===== src/rtl/imem_loader.sv =====
// imem_loader: turns a length-prefixed byte stream into instruction memory word writes.
// Optional trailing XOR checksum byte when LOADER_CHECKSUM_EN is defined.
module imem_loader #(
    parameter int MEM_SIZE = 128
) (
    input  logic        clk,
    input  logic        rst_n,
    input  logic        byte_valid,
    input  logic [7:0]  byte_data,
    output logic        byte_ready,
    input  logic        start,
    output logic        imem_we,
    output logic [31:0] imem_addr,
    output logic [31:0] imem_wdata,
    output logic        cpu_hold,
    output logic        done,
    output logic        error
);
    localparam int IW = $clog2(MEM_SIZE) + 1;

    typedef enum logic [2:0] {
        LEN_LO,
        LEN_HI,
        DATA,
`ifdef LOADER_CHECKSUM_EN
        CHK,
`endif
        DONE,
        ERROR
    } state_t;

`ifdef LOADER_CHECKSUM_EN
    localparam state_t FIN = CHK;
`else
    localparam state_t FIN = DONE;
`endif

    state_t        state;
    state_t        state_n;
    logic [15:0]   len;
    logic [15:0]   len_full;
    logic [IW-1:0] idx;
    logic [1:0]    lane;
    logic [23:0]   word;
    logic          xfer;
    logic          last_word;
`ifdef LOADER_CHECKSUM_EN
    logic [7:0]    csum;
`endif

    assign xfer      = byte_valid && byte_ready;
    assign len_full  = {byte_data, len[7:0]};
    assign last_word = (16'(idx) == len - 16'd1);

    always_comb begin
        state_n = state;
        unique case (state)
            LEN_LO: if (xfer) state_n = LEN_HI;
            LEN_HI: begin
                if (xfer) begin
                    if (len_full > 16'(MEM_SIZE))
                        state_n = ERROR;
                    else if (len_full == 16'd0)
                        state_n = FIN;
                    else
                        state_n = DATA;
                end
            end
            DATA: if (xfer && lane == 2'd3 && last_word) state_n = FIN;
`ifdef LOADER_CHECKSUM_EN
            CHK: if (xfer) state_n = (byte_data == csum) ? DONE : ERROR;
`endif
            DONE:  if (start) state_n = LEN_LO;
            ERROR: if (start) state_n = LEN_LO;
            default: state_n = LEN_LO;
        endcase
    end

    // Status outputs are registered from the next state so they move with it.
    always_ff @(posedge clk or negedge rst_n) begin
        if (!rst_n) begin
            state      <= LEN_LO;
            len        <= '0;
            idx        <= '0;
            lane       <= '0;
            word       <= '0;
`ifdef LOADER_CHECKSUM_EN
            csum       <= '0;
`endif
            imem_we    <= 1'b0;
            imem_addr  <= '0;
            imem_wdata <= '0;
            byte_ready <= 1'b0;
            cpu_hold   <= 1'b1;
            done       <= 1'b0;
            error      <= 1'b0;
        end else begin
            state      <= state_n;
            imem_we    <= 1'b0;
            byte_ready <= (state_n != DONE) && (state_n != ERROR);
            cpu_hold   <= (state_n != DONE);
            done       <= (state_n == DONE);
            error      <= (state_n == ERROR);
            if (xfer) begin
                unique case (state)
                    LEN_LO: begin
                        len[7:0] <= byte_data;
                        idx      <= '0;
                        lane     <= '0;
`ifdef LOADER_CHECKSUM_EN
                        csum     <= '0;
`endif
                    end
                    LEN_HI: len[15:8] <= byte_data;
                    DATA: begin
                        lane <= lane + 2'd1;
`ifdef LOADER_CHECKSUM_EN
                        csum <= csum ^ byte_data;
`endif
                        unique case (lane)
                            2'd0: word[7:0]   <= byte_data;
                            2'd1: word[15:8]  <= byte_data;
                            2'd2: word[23:16] <= byte_data;
                            2'd3: begin
                                imem_we    <= 1'b1;
                                imem_addr  <= {{(30-IW){1'b0}}, idx, 2'b00};
                                imem_wdata <= {byte_data, word};
                                idx        <= idx + IW'(1);
                            end
                            default: ;
                        endcase
                    end
                    default: ;
                endcase
            end
        end
    end

endmodule

===== config.mk =====
export PLATFORM = asap7
export DESIGN_NAME = imem_loader
export DESIGN_NICKNAME = d
export VERILOG_FILES = /design/src/rtl/imem_loader.sv
export SDC_FILE = /design/constraint.sdc
export NUM_CORES = 1
export LEC_CHECK = 0
export BUFFER_PORTS_ARGS = -buffer_cell BUFx2_ASAP7_75t_R
export CAP_MARGIN = 20
export CORE_MARGIN = 1
export CORE_UTILIZATION = 58
export CORNER = WC
export CTS_CLUSTER_DIAMETER = 10
export DETAILED_ROUTE_END_ITERATION = 6
export MAX_ROUTING_LAYER = M5
export PLACE_DENSITY_LB_ADDON = 0.2
export SLEW_MARGIN = 20
export SYNTH_ARGS = -nofsm -noshare
export SYNTH_HDL_FRONTEND = slang
export SYNTH_SLANG_ARGS = --single-unit

===== constraint.sdc =====
# times in ps, capacitances in fF
create_clock -name clk -period 580 [get_ports clk]
set_input_delay 87 -clock clk [delete_from_list [all_inputs] [get_ports clk]]
set_output_delay 87 -clock clk [all_outputs]
set_load 1 [all_outputs]

; ---- Yosys cells after proc, flatten, opt, wreduce, memory -nomap -nowiden
; Index checks and enable logic that the tools add are counted.
; W data, S select, Z words.
[classes]
n_addsub = 3
n_lt_le_gt_ge = 1
n_eq_ne = 13
mux = 13
reduce_logical = 17
[op_table]
columns = op, count
row1 = $eq A8 B16 Y1, 1
row2 = $gt A16 B8 Y1 const B, 1
row3 = $logic_not A16 Y1, 1
row4 = $pmux W8 S2, 1
row5 = $sub A16 B1 Y16 const B, 1
row6 = $mux W3, 5
row7 = $reduce_and A3 Y1, 5
row8 = $pmux W3 S4, 1
row9 = $eq A3 B2 Y1 const B, 3
row10 = $add A8 B1 Y8 const B, 1
row11 = $mux W8, 1
row12 = $eq A3 B3 Y1 const B, 2
row13 = $reduce_and A2 Y1, 3
row14 = $eq A2 B2 Y1 const B, 2
row15 = $logic_and A1 B1 Y1, 4
row16 = $mux W1, 4
row17 = $pmux W2 S2, 1
row18 = $eq A3 B1 Y1 const B, 1
row19 = $logic_not A3 Y1, 1
row20 = $ne A3 B2 Y1 const B, 1
row21 = $ne A3 B3 Y1 const B, 1
row22 = $add A2 B1 Y2 const B, 1
row23 = $eq A2 B1 Y1 const B, 1
row24 = $logic_not A2 Y1, 1
row25 = 3 further kinds, 3
[word_totals]
register_bits = 98
in_bits = 12
output_inout_bits = 69

; ---- Logic depth before layout (Yosys ltp)
; Gate-level depths: netlist of the first run.
[logic_depth]
ltp_word = 7
ltp_mapped = 9

; ---- Worst setup path before layout of the first run
; Ideal clock, no wire load.
[synth_path]
path_type = register -> register
startpoint = reg len[7]
endpoint = reg byte_ready
setup_time_ps = 10.6
arrival_ps = 455.1
slack_ps = 114.4
path_stages_with_launch = 7
path_buffers = 1
synth_period_minus_slack_ps = 465.6
path_cell_list = DFFASRHQNx1 AND4x2 AND4x2 XNOR2x2 OR5x1 OA211x2 BUFx6f
[synth_via]
elab_chain_cells = 7
elab_cells_between_ends = 13
[synth_rtl]
columns = item, line_no
row1 = start: declaration, 40  ; logic [15:0] len;
row2 = start signal: assignment, 107  ; len[7:0] <= byte_data;
row3 = $sub A16 B1 Y16 / $logic_not A16 Y1 (equally long branches), "53, 63"
row4 = $eq A8 B16 Y1 / $mux W1 (equally long branches), "53, 63"
row5 = $logic_and A1 B1 Y1 / $mux W3 (equally long branches), "69, 61"
row6 = $mux W3 (on tied branches), "69, 60"
row7 = $pmux W3 S4 *, 57  ; unique case (state)
row8 = $ne A3 B2 Y1 / $ne A3 B3 Y1 (equally long branches), 100  ; byte_ready <= (state_n != DONE) && (state_n != ERROR);
row9 = $logic_and A1 B1 Y1 *, 100
row10 = end signal: assignment, 100
row11 = end: declaration, 10  ; output logic byte_ready,
; Every way passes the cells marked *; elsewhere a longest branch is shown, timed or not.
; A chain may end at the register's enable or synchronous reset.

; ---- Worst setup path in the final report of the first run
[layout_path]
startpoint = reg state[1]
endpoint = reg imem_wdata[8]
[layout_via]
elab_chain_cells = 2
[layout_rtl]
columns = item, line_no
row1 = start: declaration, 38  ; state_t state;
row2 = start signal: assignment, 98  ; state <= state_n;
row3 = $eq A3 B2 Y1, 105  ; unique case (state)
row4 = $reduce_and A3 Y1 (no line), -
row5 = end signal: assignment, 127  ; imem_wdata <= {byte_data, word};
row6 = end: declaration, 14  ; output logic [31:0] imem_wdata,
; Every way passes these cells.

==> results.toml, run 1 <==
[status]
status = "complete, no violations"

[logic_synthesis]
synth.area.top_cells = "DFFASRHQNx1 (51%), OA21x2 (8.4%), NAND2x1 (7.3%)"
synth_top_cells_by_count = "DFFASRHQNx1 (97), NAND2x1 (60), INVx1 (59), OA21x2 (59), BUFx2 (46)"
synth_warnings = 1
syn_avg_cell_area_sq_um = 0.146
ys_types = 37
ys_ff_latch = 97
synth.largest_area_cell = "DFFASRHQNx1"
synth.yosys.seq_area_share_pct = 51.1
ys.flop_type = "DFFASRHQNx1"
synth_cells = 494
synth_top_cell_area_share_pct = 51.1
yosysMostFrequentCell = "DFFASRHQNx1"
ys_async_sr_fraction_pct = 100
syn_area_sq_um = 71.9

[placement]
io_buffers = 56
globalplace.congestion = 0.589
placed_cells = 707
place_ws_ps = 99.5
placed_cell_area_sq_um = 80.2
place.detailed.hpwl_um = 928

[die]
chipWidth_um = 13.1
coreArea_sq_um = 120
dieArea_sq_um = 173
pin_count = 81
rows = 40
start_util_pct = 60.1
die_y_um = 13.1

[critical_path]
startpoint_type = "register"
cp_data_arrival_time_ps = 570
critPathRequiredTime_ps = 650
reg2regPathDepth = 5
worstPathMaxFanout = 54
critPathKind = "register to register"
end_kind = "register"

[timing]
fin_crit_sh_pct = 86.1
slew_headroom_pct = 24.6
period_minus_slack_ps = 499
rsz0062_at_grt = "false"
tightest_slew_ps = 241
finalSetupViolCount = 0
fmax_mhz = 2000
finalHoldViolCount = 0
final.setup_skew_ps = 8.02
layout_setup_ws_ps = 80.5
setup_tns_ps = 0
slew_viol_final = 0

[cells_and_area]
syn2layout_area_growth_pct = 13.8
nets = 650
finalInstanceArea_sq_um = 81.8
n_antenna_cell = 0
drive_above_1_share_pct = 27.7
final_cells = 723

[global_routing]
grtUsageTotal_pct = 12.1
grt_pass1_vias = 4214
grt-ovfl-total = 0
grt_pass1_wl_mm = 2.09
grt_start_max_net_pins = 68

[clocking]
cts_tree = "done"
cts_inserted_buffers = 9
ctsResizeCount = 0
cts_buffer_depth = 2
cts_hold_buf = 0
htreeDepth = 3
clockRootBuffer = "BUFx4"
cts_setup_buffers = 0
cts.clk_slew.worst_paths_ps = 45
clk_latency_ps = 98
clock_sinks = 97

[routing]
dr.pass1.iters = 3
routedWlPerCell_um = 1.79
via_count = 4685
antenna_left = 0
drt-initial-drc-count = 113
wirelength_mm = 1.30
drc_errors = 0
drt-vias-per-instance = 6.48

[pwr]
p_leak_nw = 801
p_per_area_mw_per_mm2 = 5160
ir_drop_mv = 2.53
total_power_mw = 0.423

[job]
cap_violations = 0

[worst_hold_path]
worst_hold_path.num_cells = 2
hold_class = "primary input to register"
sequential cells by signal, indices dropped and copies added (netlist names):
| register | flops |
|---|---|
| state | 2 |
| lane | 2 |
| imem_addr | 8 |
| len | 16 |
| done | 1 |
| error | 1 |
| byte_ready | 1 |
| imem_we | 1 |
| word | 24 |
| idx | 8 |
| imem_wdata | 32 |
| cpu_hold | 1 |
power breakdown:
group	internal [mW]	switching (mW)
Sequential	0.164	0.0308
Clock	0.0339	0.0509
Combinational	0.0743	0.0679
Total	0.272	0.150
final cells by class:
cell class | count | area [sq um]
Timing Repair Buffer | 67 | 5.07
Sequential cell | 97 | 36.8
Multi-Input combinational cell | 281 | 28.0
Clock inverter | 3 | 0.292
Tap cell | 80 | 2.33
Fill cell | 649 | 37.7
Inverter | 61 | 2.71
Clock buffer | 13 | 1.34
Tie cell | 121 | 5.29
worst paths after layout:
kind | startpoint | endpoint | slack (ps)
max | state[1] | imem_wdata[8] | 81
min | byte_data[3] | word[19] | 31
max reg2reg | state[1] | imem_wdata[8] | 81
min reg2reg | word[13] | imem_wdata[13] | 99
max in group asynchronous | rst_n | len[3] | 392
min in group asynchronous | rst_n | error | 34
logic make-up (layout without fill, tap and decap cells):
logic type	after synthesis	after routing	synth area share [%]
other	2	121	0.122
AND/OR/NAND/NOR	152	152	19.6
AO/OA/AOI/OAI	118	118	16.9
XOR/XNOR	11	11	2.45
flip-flops	97	97	51.1
buffers and inverters	114	144	9.77
through the flow:
step / hold WS, ps / utilization [%]
floorplan: 44.2 / -
global placement: 101 / 67.1
detailed placement: 102 / 67.1
CTS: 31.2 / 68.5
global route: 25.0 / 68.5
finish: 31.3 / 68.5
routing by layer:
metal / GRT usage, % / vias to the layer above / wire length [um] / share of wire [%]
M5: 2.68 / 0 / 38 / 2.9
M7: - / - / 0 / 0
M4: 2.26 / 48 / 136 / 10
M6: - / 0 / 0 / 0
M2: 22.8 / 2565 / 494 / 38
M1: - / 1744 / - / -
M3: 18.0 / 328 / 626 / 48
cells in the final DEF (no fill, tap or decap), types with 8 or more instances in the layout:
cell type    netlist  final
AND4x1             8      8
OAI21x1            9      9
NAND2x1           60     60
BUFx2             46     66
TIEHIx1            1     97
NOR2x1            31     31
BUFx4              0     10
AO21x1            37     37
OA21x2            59     59
AND3x1            10     10
INVx1             59     59
AND2x2             9      9
DFFASRHQNx1       97     97
TIELOx1            1     24
worst max-delay path, cell delays in order, from the launching register on:
cell and delay, ps:
DFFASRHQNx1 127, INVx1 41, AND3x1 93, AND3x1 60
BUFx6f 60, OA21x2 60
(Power assumes the default switching activity.)
==> run 2, diff against run 1 <==
--- a/config.mk
+++ b/config.mk
@@ -5,6 +5,7 @@
 export SDC_FILE = /design/constraint.sdc
 export NUM_CORES = 1
 export LEC_CHECK = 0
+export ABC_CLOCK_PERIOD_IN_PS = 580
 export BUFFER_PORTS_ARGS = -buffer_cell BUFx2_ASAP7_75t_R
 export CAP_MARGIN = 20
 export CORE_MARGIN = 1
@@ -13,7 +14,7 @@
 export CTS_CLUSTER_DIAMETER = 10
 export DETAILED_ROUTE_END_ITERATION = 6
 export MAX_ROUTING_LAYER = M5
-export PLACE_DENSITY_LB_ADDON = 0.2
+export PLACE_DENSITY = 0.82
 export SLEW_MARGIN = 20
 export SYNTH_ARGS = -nofsm -noshare
 export SYNTH_HDL_FRONTEND = slang
==> results.toml, run 2 (synthesis results as in run 1) <==
[clocking]
clock_sinks = 97
cts_buffer_depth = 2
htreeDepth = 3
clk_latency_ps = 97
cts_tree = "done"
cts_setup_buffers = 0
cts_hold_buf = 0
cts_inserted_buffers = 9
ctsResizeCount = 0
clockRootBuffer = "BUFx4"
cts.clk_slew.worst_paths_ps = 40

[critical_path]
end_kind = "register"
path_depth = 5
startpoint_type = "register"
cpMaxStageDelayCell = "AND4x1"
cp_data_arrival_time_ps = 600
max_stage_delay_ps = 148
worstPathMaxFanout = 15
reg2regPathDepth = 5
crit_family = "simple AND/OR/NAND/NOR gates"
path_buf_inv = 1
worstPathCellList = "INVx1 > AND3x1 > AND4x1 > NOR2x1 > AO21x1"
critPathRequiredTime_ps = 672
critPathKind = "register to register"

[worst_hold_path]
hold_class = "primary input to asynchronous set/reset pin"

[die]
chipWidth_um = 13.1
die_y_um = 13.1
start_util_pct = 60.1
coreArea_sq_um = 120
pin_count = 81
dieArea_sq_um = 173
rows = 40

[cells_and_area]
largest_registers = "imem_wdata (32), word (24), len (16)"
nets = 649
final_cell_mix = "DFFASRHQNx1 (97), TIEHIx1 (97), BUFx2 (65)"
largest-register = "imem_wdata"
largest_reg_flops = 32
syn2layout_area_growth_pct = 13.6
n_antenna_cell = 0
drive_above_1_share_pct = 27.5
finalInstanceArea_sq_um = 81.7

[placement]
globalplace.congestion = 0.674
place.detailed.hpwl_um = 937
io_buffers = 56
placed_cell_area_sq_um = 80.1

[timing]
finalSetupViolCount = 0
fin_crit_sh_pct = 87.6
setup_tns_ps = 0
rsz0062_at_grt = "false"
period_minus_slack_ps = 508
slew_headroom_pct = 34.0
slew_viol_final = 0
finalHoldViolCount = 0
tightest_slew_ps = 211
fmax_mhz = 1970
whs_ps = 24.5
final.setup_skew_ps = 6.28

[pwr]
p_per_area_mw_per_mm2 = 5140
p_leak_nw = 798
ir_drop_mv = 3.05

[routing]
via_count = 4635
drt-vias-per-instance = 6.43
routedWlPerCell_um = 1.78
wirelength_mm = 1.29
dr.pass1.iters = 3
drt-initial-drc-count = 90
drc_errors = 0
antenna_left = 0

[global_routing]
grt-ovfl-total = 0
grt_start_max_net_pins = 56
grt_pass1_vias = 4337
grtUsageTotal_pct = 12.1
grt_pass1_wl_mm = 2.11

[status]
status = "complete, no violations"

[job]
cap_violations = 0
run 2: changes by cell type in the layout (fill, tap and decap cells not counted), sizes merged:
cell | before | now
BUF | 80 | 78
run 2: layer usage:
layer  vias up  wire [um]  global-route usage, %  share of wire, %
M7           -          0                      -                 0
M4          52        146                   3.14                11
M6           0          0                      -                 0
M5           0         35                   2.54               2.7
M2        2515        447                   21.5                35
M3         327        656                   18.4                51
M1        1741          -                      -                 -
run 2: where the power goes:
part / switching (mW) / internal, mW / leakage (nW)
Combinational: 0.0678 / 0.0743 / 535
Sequential: 0.0308 / 0.164 / 237
Clock: 0.0503 / 0.0319 / 25.7
Total: 0.149 / 0.270 / 798
run 2: path summary, 6_finish.rpt:
path / from / end / slack [ps]
min in group clk: byte_data[7] / word[23] / 32
max reg2reg: state[1] / word[6] / 72
max: state[1] / word[6] / 72
max in group asynchronous: rst_n / len[8] / 395
min reg2reg: word[6] / imem_wdata[6] / 101
min: rst_n / imem_addr[3] / 25
run 2: area by class of cell:
type	instances	area, sq um
Tie cell	121	5.29
Fill cell	634	37.9
Sequential cell	97	36.8
Multi-Input combinational cell	281	28.0
Inverter	61	2.71
Clock buffer	12	1.24
Timing Repair Buffer	66	4.99
Tap cell	80	2.33
Clock inverter	3	0.321
run 2: worst register-to-register path, stage delays in order, from the launching register on:
cell and delay (ps):
DFFASRHQNx1 126, INVx1 40, AND3x1 95, AND4x1 150
NOR2x1 52, AO21x1 41
run 2: stage by stage:
step | cells | power (mW) | util (%) | worst slack (ps)
detailed placement | 706 | 0.340 | 67.0 | 86.9
global placement | 706 | 0.337 | 67.0 | 99.1
floorplan | 613 | 0.326 | - | 114
finish | 721 | 0.420 | 68.3 | 72.0
CTS | 721 | 0.420 | 68.3 | 81.0
global route | 721 | 0.434 | 68.3 | 55.8
==> run 3, diff against run 2 <==
--- a/config.mk
+++ b/config.mk
@@ -6,15 +6,16 @@
 export NUM_CORES = 1
 export LEC_CHECK = 0
 export ABC_CLOCK_PERIOD_IN_PS = 580
-export BUFFER_PORTS_ARGS = -buffer_cell BUFx2_ASAP7_75t_R
 export CAP_MARGIN = 20
 export CORE_MARGIN = 1
-export CORE_UTILIZATION = 58
+export CORE_UTILIZATION = 63
 export CORNER = WC
 export CTS_CLUSTER_DIAMETER = 10
 export DETAILED_ROUTE_END_ITERATION = 6
+export DONT_BUFFER_PORTS = 1
+export HOLD_SLACK_MARGIN = 3.0
 export MAX_ROUTING_LAYER = M5
-export PLACE_DENSITY = 0.82
+export PLACE_DENSITY = 0.81
 export SLEW_MARGIN = 20
 export SYNTH_ARGS = -nofsm -noshare
 export SYNTH_HDL_FRONTEND = slang
==> constraint.sdc (replaced) <==
# times in ps, capacitances in fF
create_clock -name clk -period 580 [get_ports clk]
set_input_delay 87 -clock clk [delete_from_list [all_inputs] [get_ports clk]]
set_output_delay 87 -clock clk [all_outputs]
set_load 0.5 [all_outputs]
==> results.toml, run 3 (synthesis results as in run 1) <==
[status]
status = "complete, no violations"

[cells_and_area]
largest-register = "imem_wdata"
n_antenna_cell = 0
syn2layout_area_growth_pct = 8.54
fill_cells = 599
largest_registers = "imem_wdata (32), word (24), len (16)"
multi_input_area_sq_um = 28.0
nets = 602
drive_above_1_share_pct = 21.7
fin_util_pct = 69.7
largest_reg_flops = 32
seqCellArea_sq_um = 36.8
finalInstanceArea_sq_um = 78.0
final_cell_mix = "DFFASRHQNx1 (97), TIEHIx1 (97), NAND2x1 (60)"

[placement]
globalplace.congestion = 0.632
place.detailed.hpwl_um = 912
placed_cell_area_sq_um = 75.9
io_buffers = 0

[routing]
routedWlPerCell_um = 1.96
via_count = 4552
drt-vias-per-instance = 6.77
drt-initial-drc-count = 178
antenna_left = 0
drc_errors = 0
wirelength_mm = 1.32
dr.pass1.iters = 3

[pwr]
p_leak_nw = 709
p_per_area_mw_per_mm2 = 5240
ir_drop_mv = 2.85
total_power_mw = 0.409

[clocking]
cts_inserted_buffers = 9
cts.clk_slew.worst_paths_ps = 42
clockRootBuffer = "BUFx4"
clock_sinks = 97
htreeDepth = 3
cts_buffer_depth = 2
clk_latency_ps = 94
cts_tree = "done"

[global_routing]
grt_pass1_wl_mm = 2.10
grt_pass1_vias = 4128
grt_start_max_net_pins = 98
grt-ovfl-total = 0
grtUsageTotal_pct = 13.2

[critical_path]
cpMostUsedCell = "BUFx2"
worstPathCellList = "INVx1 > AND3x1 > BUFx2 > AND4x1 > BUFx2 > OA21x2"
path_buf_inv = 3
crit_family = "buffers and inverters"
rrSetupSlack_ps = 84
r2r-start = "state[1]"
cp_data_arrival_time_ps = 561
startpoint_type = "register"
end_kind = "register"
critPathKind = "register to register"
critPathRequiredTime_ps = 646
worstPathMaxFanout = 15
max_stage_delay_ps = 127
setup.worst_path.start = "state[1]"
cpMaxStageDelayCell = "DFFASRHQNx1"

[job]
cap_violations = 0

[die]
dieArea_sq_um = 161
chipWidth_um = 12.7
die_y_um = 12.7
start_util_pct = 64.2
coreArea_sq_um = 112
rows = 39
pin_count = 81

[timing]
period_minus_slack_ps = 496
slew_viol_final = 0
fin_crit_sh_pct = 85.5
final.setup_skew_ps = 6.43
rsz0062_at_grt = "false"
finalSetupViolCount = 0
tightest_slew_ps = 221
setup_tns_ps = 0
finalHoldViolCount = 0
fmax_mhz = 2020
slew_headroom_pct = 31.0

[worst_hold_path]
hold_class = "primary input to asynchronous set/reset pin"
[run 3: cell types whose count changed in the layout (fill, tap and decap cells not counted), sizes merged]
cell  previous run  this run
INV             64        65
BUF             78        30
[run 3: final cells by class]
cell class	count	share of cell area, %
tap	78	2.91
clock buffer	11	1.36
clock inverter	4	0.467
tie	121	6.78
multi-input combinational	281	35.9
timing repair buffer	19	1.98
inverter	61	3.47
sequential	97	47.1
[run 3: worst register-to-register path, stage by stage (launching register included)]
cell and delay, ps:
DFFASRHQNx1 127, INVx1 43, AND3x1 70, BUFx2 56, AND4x1 52, BUFx2 68
OA21x2 50
[run 3: final timing paths]
path | cells past startpoint | to
setup / recovery | 6 | word[5]
hold / removal | 1 | imem_wdata[23]
setup reg to reg | 6 | word[5]
hold reg to reg | 1 | idx[4]
max in group asynchronous | 1 | cpu_hold
min in group clk | 2 | imem_we
[run 3: stage by stage]
step	hold slack, ps	worst slack [ps]	cells
floorplan	44.2	114	613
global placement	61.6	106	648
detailed placement	61.2	98.0	648
CTS	16.1	91.7	672
global route	7.98	73.8	672
finish	1.10	84.1	672
[run 3: report_power, final]
group / total (mW) / switching [mW] / internal [mW]
Clock: 0.0781 / 0.0505 / 0.0277
Combinational: 0.135 / 0.0646 / 0.0700
Sequential: 0.195 / 0.0314 / 0.164
Total: 0.409 / 0.146 / 0.261
[run 3: metal layers]
layer / wire [um] / part of all wire (%) / GRT usage (%)
M4: 197 / 15 / 3.21
M5: 43 / 3.3 / 2.92
M2: 440 / 33 / 24.2
M3: 633 / 48 / 19.7
M7: 0 / 0 / -
M6: 0 / 0 / -
[run 3: timing repair]
item                                   in CTS  in global routing
endpoints found under the hold margin     144                  0
setup buffers                               0                  0
hold buffers                                9                  0
